`src/rtl/snn_core_scheduler.sv`:
```
// snn_core_scheduler: Wishbone-programmed step sequencer for the dual SNN cores.
// Ports: wb_clk_i/wb_rst_i clock and sync reset; wbs_* Wishbone slave with
// CTRL/NUM_STEPS/STATUS; core_start_o/core_done_i core handshake;
// enable_calc_o spike latch pulses; core_en_o bank select; busy_o; irq_o.
module snn_core_scheduler #(
   parameter logic [31:0] SCHED_BASE = 32'h8006_0000,
   parameter int unsigned STEP_W     = 16
) (
   input  logic        wb_clk_i,
   input  logic        wb_rst_i,
   input  logic        wbs_cyc_i,
   input  logic        wbs_stb_i,
   input  logic        wbs_we_i,
   input  logic [3:0]  wbs_sel_i,
   input  logic [31:0] wbs_adr_i,
   input  logic [31:0] wbs_dat_i,
   output logic        wbs_ack_o,
   output logic [31:0] wbs_dat_o,
   output logic [1:0]  core_start_o,
   input  logic [1:0]  core_done_i,
   output logic [1:0]  enable_calc_o,
   output logic [1:0]  core_en_o,
   output logic        busy_o,
   output logic        irq_o
);

   typedef enum logic [2:0] {
      S_IDLE,
      S_ISSUE,
      S_WAIT,
      S_LATCH,
      S_NEXT
   } state_e;

   state_e state_q, state_d;

   logic              ack_q;
   logic [31:0]       dat_q;
   logic [1:0]        mask_q, mask_d;
   logic              mode_q, mode_d;
   logic [STEP_W-1:0] nsteps_q, nsteps_d;
   logic [STEP_W-1:0] step_q, step_d;
   logic              done_q, done_d;
   logic              aborted_q, aborted_d;
   logic [1:0]        sticky_q, sticky_d;
   logic              phase_q, phase_d;

   logic [31:0]       offs;
   logic              addr_hit;
   logic [1:0]        off;
   logic              req;
   logic              wr_ctrl;
   logic              wr_nst;
   logic              idle;
   logic              abort_req;
   logic              start_req;
   logic              run_ok;
   logic              chained;
   logic [1:0]        cur_mask;
   logic [1:0]        flags_now;
   logic              wait_ok;
   logic [STEP_W-1:0] step_inc;
   logic              last;
   logic [31:0]       rdata;
   logic [31:0]       nst_wr;
   logic              unused_bits;

   // Address decode: three word-aligned registers above SCHED_BASE.
   assign offs     = wbs_adr_i - SCHED_BASE;
   assign off      = offs[3:2];
   assign addr_hit = (offs[31:4] == '0) && (offs[3:2] != 2'b11)
                     && (offs[1:0] == 2'b00);
   // Gating on ack_q gives one ack every other cycle for a held request.
   assign req      = wbs_cyc_i && wbs_stb_i && addr_hit && !ack_q;
   assign wr_ctrl  = req && wbs_we_i && (off == 2'd0) && wbs_sel_i[0];
   assign wr_nst   = req && wbs_we_i && (off == 2'd1);

   assign idle      = (state_q == S_IDLE);
   assign abort_req = wr_ctrl && wbs_dat_i[4];
   assign start_req = wr_ctrl && wbs_dat_i[0] && !wbs_dat_i[4];
   // The start write may carry the mask itself, so judge it on wbs_dat_i.
   assign run_ok    = start_req && idle && (wbs_dat_i[2:1] != 2'b00)
                      && (nsteps_q != '0);

   // Chaining needs both cores; a single selected core runs as parallel.
   assign chained  = mode_q && (mask_q == 2'b11);
   assign cur_mask = chained ? (phase_q ? 2'b10 : 2'b01) : mask_q;

   // ISSUE discards old flags but still captures a done seen that cycle;
   // WAIT looks at the live done too so a one-cycle response costs no slot.
   assign flags_now = ((state_q == S_ISSUE) ? 2'b00 : sticky_q)
                      | (core_done_i & cur_mask);
   assign wait_ok   = ((flags_now & cur_mask) == cur_mask);

   assign step_inc = step_q + 1'b1;
   assign last     = (step_inc == nsteps_q);

   always_comb begin
      nst_wr = 32'(nsteps_q);
      for (int i = 0; i < 4; i++) begin
         if (wbs_sel_i[i]) nst_wr[8*i +: 8] = wbs_dat_i[8*i +: 8];
      end
   end
   assign unused_bits = ^nst_wr;

   always_comb begin
      rdata = '0;
      unique case (off)
         2'd0:    rdata = {27'd0, 1'b0, mode_q, mask_q, 1'b0};
         2'd1:    rdata = 32'(nsteps_q);
         2'd2:    rdata = {16'(step_q), 13'd0, aborted_q, done_q, !idle};
         default: rdata = '0;
      endcase
   end

   always_ff @(posedge wb_clk_i) begin
      if (wb_rst_i) begin
         ack_q <= 1'b0;
         dat_q <= '0;
      end else begin
         ack_q <= req;
         if (req && !wbs_we_i) dat_q <= rdata;
      end
   end

   // FSM: state register.
   always_ff @(posedge wb_clk_i) begin
      if (wb_rst_i) state_q <= S_IDLE;
      else          state_q <= state_d;
   end

   // FSM: next state.
   always_comb begin
      state_d = state_q;
      if (!idle && abort_req) begin
         state_d = S_IDLE;
      end else begin
         unique case (state_q)
            S_IDLE:  if (run_ok) state_d = S_ISSUE;
            S_ISSUE: state_d = S_WAIT;
            S_WAIT:  if (wait_ok) state_d = S_LATCH;
            S_LATCH: state_d = (chained && !phase_q) ? S_ISSUE : S_NEXT;
            S_NEXT:  state_d = last ? S_IDLE : S_ISSUE;
            default: state_d = S_IDLE;
         endcase
      end
   end

   // FSM: outputs.
   always_comb begin
      core_start_o  = 2'b00;
      enable_calc_o = 2'b00;
      if (state_q == S_ISSUE) core_start_o  = cur_mask;
      if (state_q == S_LATCH) enable_calc_o = cur_mask;
   end

   // Datapath next state: config, status and per-step bookkeeping.
   always_comb begin
      mask_d    = mask_q;
      mode_d    = mode_q;
      nsteps_d  = nsteps_q;
      step_d    = step_q;
      done_d    = done_q;
      aborted_d = aborted_q;
      phase_d   = phase_q;
      sticky_d  = idle ? sticky_q : flags_now;
      if (wr_ctrl && idle) begin
         mask_d = wbs_dat_i[2:1];
         mode_d = wbs_dat_i[3];
      end
      if (wr_nst && idle) nsteps_d = nst_wr[STEP_W-1:0];
      if (idle && start_req) begin
         done_d    = !run_ok;
         aborted_d = 1'b0;
         step_d    = '0;
         sticky_d  = 2'b00;
         phase_d   = 1'b0;
      end else if (!idle && abort_req) begin
         aborted_d = 1'b1;
      end else if (state_q == S_LATCH) begin
         if (chained && !phase_q) phase_d = 1'b1;
      end else if (state_q == S_NEXT) begin
         step_d  = step_inc;
         phase_d = 1'b0;
         if (last) done_d = 1'b1;
      end
   end

   always_ff @(posedge wb_clk_i) begin
      if (wb_rst_i) begin
         mask_q    <= '0;
         mode_q    <= 1'b0;
         nsteps_q  <= '0;
         step_q    <= '0;
         done_q    <= 1'b0;
         aborted_q <= 1'b0;
         sticky_q  <= '0;
         phase_q   <= 1'b0;
      end else begin
         mask_q    <= mask_d;
         mode_q    <= mode_d;
         nsteps_q  <= nsteps_d;
         step_q    <= step_d;
         done_q    <= done_d;
         aborted_q <= aborted_d;
         sticky_q  <= sticky_d;
         phase_q   <= phase_d;
      end
   end

   assign wbs_ack_o = ack_q;
   assign wbs_dat_o = dat_q;
   assign core_en_o = mask_q;
   assign busy_o    = !idle;
   assign irq_o     = done_q;

endmodule

```
`config.mk`:
```
export PLATFORM = asap7
export DESIGN_NAME = snn_core_scheduler
export DESIGN_NICKNAME = d
export VERILOG_FILES = /design/src/rtl/snn_core_scheduler.sv
export SDC_FILE = /design/constraint.sdc
export NUM_CORES = 1
export LEC_CHECK = 0
export BUFFER_PORTS_ARGS = -buffer_cell BUFx2_ASAP7_75t_R
export CAP_MARGIN = 30
export CELL_PAD_IN_SITES_DETAIL_PLACEMENT = 2
export CELL_PAD_IN_SITES_GLOBAL_PLACEMENT = 2
export CORE_UTILIZATION = 37
export CORNER = BC
export DETAILED_ROUTE_END_ITERATION = 12
export GPL_ROUTABILITY_DRIVEN = 0
export GPL_TIMING_DRIVEN = 0
export PLACE_DENSITY = 0.85
export SLEW_MARGIN = 0
export SYNTH_ARGS = -nofsm -noshare
export SYNTH_HDL_FRONTEND = slang
export SYNTH_SLANG_ARGS = --single-unit
```
`constraint.sdc`:
```
# times in ps, capacitances in fF
create_clock -name wb_clk_i -period 450 [get_ports wb_clk_i]
set_clock_uncertainty 5 [all_clocks]
set_input_delay 90 -clock wb_clk_i [delete_from_list [all_inputs] [get_ports wb_clk_i]]
set_output_delay 90 -clock wb_clk_i [all_outputs]
set_load 0.5 [all_outputs]
```
==> flow_summary.json <==
{
  "outcome": "completed",
  "startpoint": "state_q[2]$_SDFFE_PP0P_",
  "cts_made_buffers": 9,
  "die_w_um": 14.9,
  "regArea_um2": 22.2,
  "tightest_slew_ps": 70.1,
  "final_nets": 691,
  "yosys_warnings": 1,
  "hold_viol": 0,
  "synth_cell_type_count": 34,
  "start_kind": "register",
  "grt_max_degree": 15,
  "drv_cap": 0,
  "drc": 0,
  "synth_top_cell_by_area": "DFFHQNx1",
  "critPathRequiredTime_ps": 355,
  "ys_ff_latch": 76,
  "tns_ps": 0,
  "async_reset_ff_share_pct": 0,
  "synth_cells": 509,
  "grt_pass1_wl_um": 2530,
  "vias": 4832,
  "pwr_density_cell_nw_per_um2": 7550,
  "ctsResizeCount": 0,
  "use_m4_pct": 3.23,
  "crit_arrival_ps": 190,
  "cts_sinks": 76,
  "fp.dieArea_um2": 223,
  "syn_area_per_cell_um2": 0.122,
  "synth_compound_gate_area_share_pct": 18.4,
  "globalRoutem3Util_pct": 18.7,
  "die_y_um": 14.9,
  "syn_to_final_growth_pct": 19.8,
  "drv_slew": 0,
  "yosys.area_share.adder_pct": 0,
  "htreeDepth": 3,
  "rsz0062_at_grt": "no",
  "r2r-start": "step_q[5]$_SDFFE_PP0P_",
  "vias_per_cell": 6.76,
  "timing.final.crit_share_pct": 63.4,
  "synth_common_cells": "DFFHQNx1 (76), INVx1 (67), OR3x1 (51), NAND2x1 (40), NOR2x1 (35)",
  "first_global_vias": 4976,
  "drt_iter0_drc": 46,
  "drive_above_1_share_pct": 41.7,
  "rows": 47,
  "seq_area_frac_synth_pct": 35.8,
  "worst_setup_path_end_kind": "output pin",
  "busiest_layer": "M2",
  "cts_tree": "done",
  "dr.pass1.iters": 4,
  "postCtsSetupRepairBufs": 0,
  "wl_per_cell_um": 2.28,
  "critical_path_class": "register to output pin",
  "cts-root-buf": "BUFx4",
  "fill_cells": 1104,
  "synth_nets": 584,
  "synth-main-ff-cell": "DFFHQNx1",
  "global_route.usage.m2_pct": 18.9,
  "clockBufferDepth": 2,
  "initial_core_util_pct": 37.8,
  "drt-total-wl_um": 1630,
  "setup_viol": 0,
  "p_leak_nw": 49.0,
  "gr-total-overflow": 0,
  "yosys.area_share.simple_pct": 31.1,
  "dpl.hpwl_um": 1280,
  "hold_path.class": "register to register",
  "clkSlewWorstSetupHoldPaths_ps": 20,
  "hold_buffers": 0,
  "max_freq_mhz": 3500,
  "clk-insertion-delay-late_ps": 49,
  "synth_area_leaders": "DFFHQNx1 (36%), OR3x1 (7.2%), NAND2x1 (5.6%)",
  "worstHoldStart": "aborted_q$_SDFFE_PP0P_",
  "place.port_buffers": 96,
  "io_pins": 116,
  "detail-route-antenna-nets": 0,
  "yosysMostFrequentCell": "DFFHQNx1",
  "final.min_clock_period_ps": 285,
  "total_power_w": 0.000560,
  "critPathMaxFanout": 7,
  "design.core.area_um2": 164,
  "synth_area_um2": 62.0,
  "synth_comb_area_leader": "simple AND/OR/NAND/NOR gates",
  "diodes": 0,
  "max_slew_margin_pct": 78.1,
  "yosysTopAreaCellShare_pct": 35.8,
  "synth-xor-area-share_pct": 5.72,
  "peakVddDrop_mv": 1.94,
  "grtUsageTotal_pct": 8.92,
  "multi_input_area_um2": 34.2
}
[layer usage]
layer	share of wire [%]	routed length (um)	vias up
M1	-	-	1928
M2	41	663	2655
M3	50	812	200
M4	6.9	113	49
M5	2.4	39	0
M6	0	0	0
M7	0	0	-
[area by class of cell]
type	count	area share, %
Buffer	34	3.50
Clock buffer	12	2.57
Clock inverter	4	0.805
Inverter	68	4.03
Multi-Input combinational cell	331	46.1
Sequential cell	76	29.9
Tap cell	94	3.69
Timing Repair Buffer	96	9.43
[worst paths after layout]
path                                               end  slack, ps  cells after the start
worst max-delay path                  enable_calc_o[1]        165                      5
worst min-delay path            aborted_q$_SDFFE_PP0P_         39                      1
worst max register to register      irq_o$_SDFFE_PP0P_        169                      7
worst min register to register  aborted_q$_SDFFE_PP0P_         39                      1
[layout by cell type (no fill, tap or decap), types with 10 or more instances in the layout]
cell type and instances:
OAI21x1 14, OA21x2 30, XOR2x2 11, BUFx2 124, INVx1 67, NOR2x1 35
AO21x1 10, DFFHQNx1 76, AND2x2 16, XNOR2x2 10, NAND2x1 40, OR3x1 51
OA211x2 28, AND3x1 21, OR4x1 14, OR2x2 12
[power breakdown]
group          switching, W  leakage (nW)  internal, W
clock              0.000104          1.99     0.000119
sequential       0.00000107          12.5     0.000259
combinational     0.0000427          34.5    0.0000347
total              0.000148          49.0     0.000412
[flip-flops by register name, indices dropped and copies added (netlist names)]
signal     flops
sticky_q       2
mode_q         1
irq_o          1
phase_q        1
step_q        16
aborted_q      1
core_en_o      2
wbs_dat_o     32
nsteps_q      16
state_q        3
wbs_ack_o      1
[metrics by stage]
step,cells,instance area [um2],hold WS (ps),utilization (%),setup WS [ps]
after floorplan,509,62.0,36.0,-,143
after global placement,699,71.7,37.6,43.8,126
after detailed placement,699,71.7,38.7,43.8,124
after CTS,715,74.2,39.2,45.3,164
after global routing,715,74.2,41.7,45.3,158
final,715,74.2,39.5,45.3,165
[worst max-delay path, stage by stage, from the launching register on]
cell	delay (ps)
DFFHQNx1	56
INVx1	14
OR3x1	30
OR3x1	23
INVx1	6
BUFx2	12
[logic make-up after synthesis]
| group | after synthesis |
|---|---|
| and+or+nand+nor | 210 |
| buffers and inverters | 102 |
| AOI/OAI and AO/OA | 99 |
| DFF | 76 |
| xor gates and xnor gates | 22 |
Note: power is estimated with default switching activity, not from simulation.
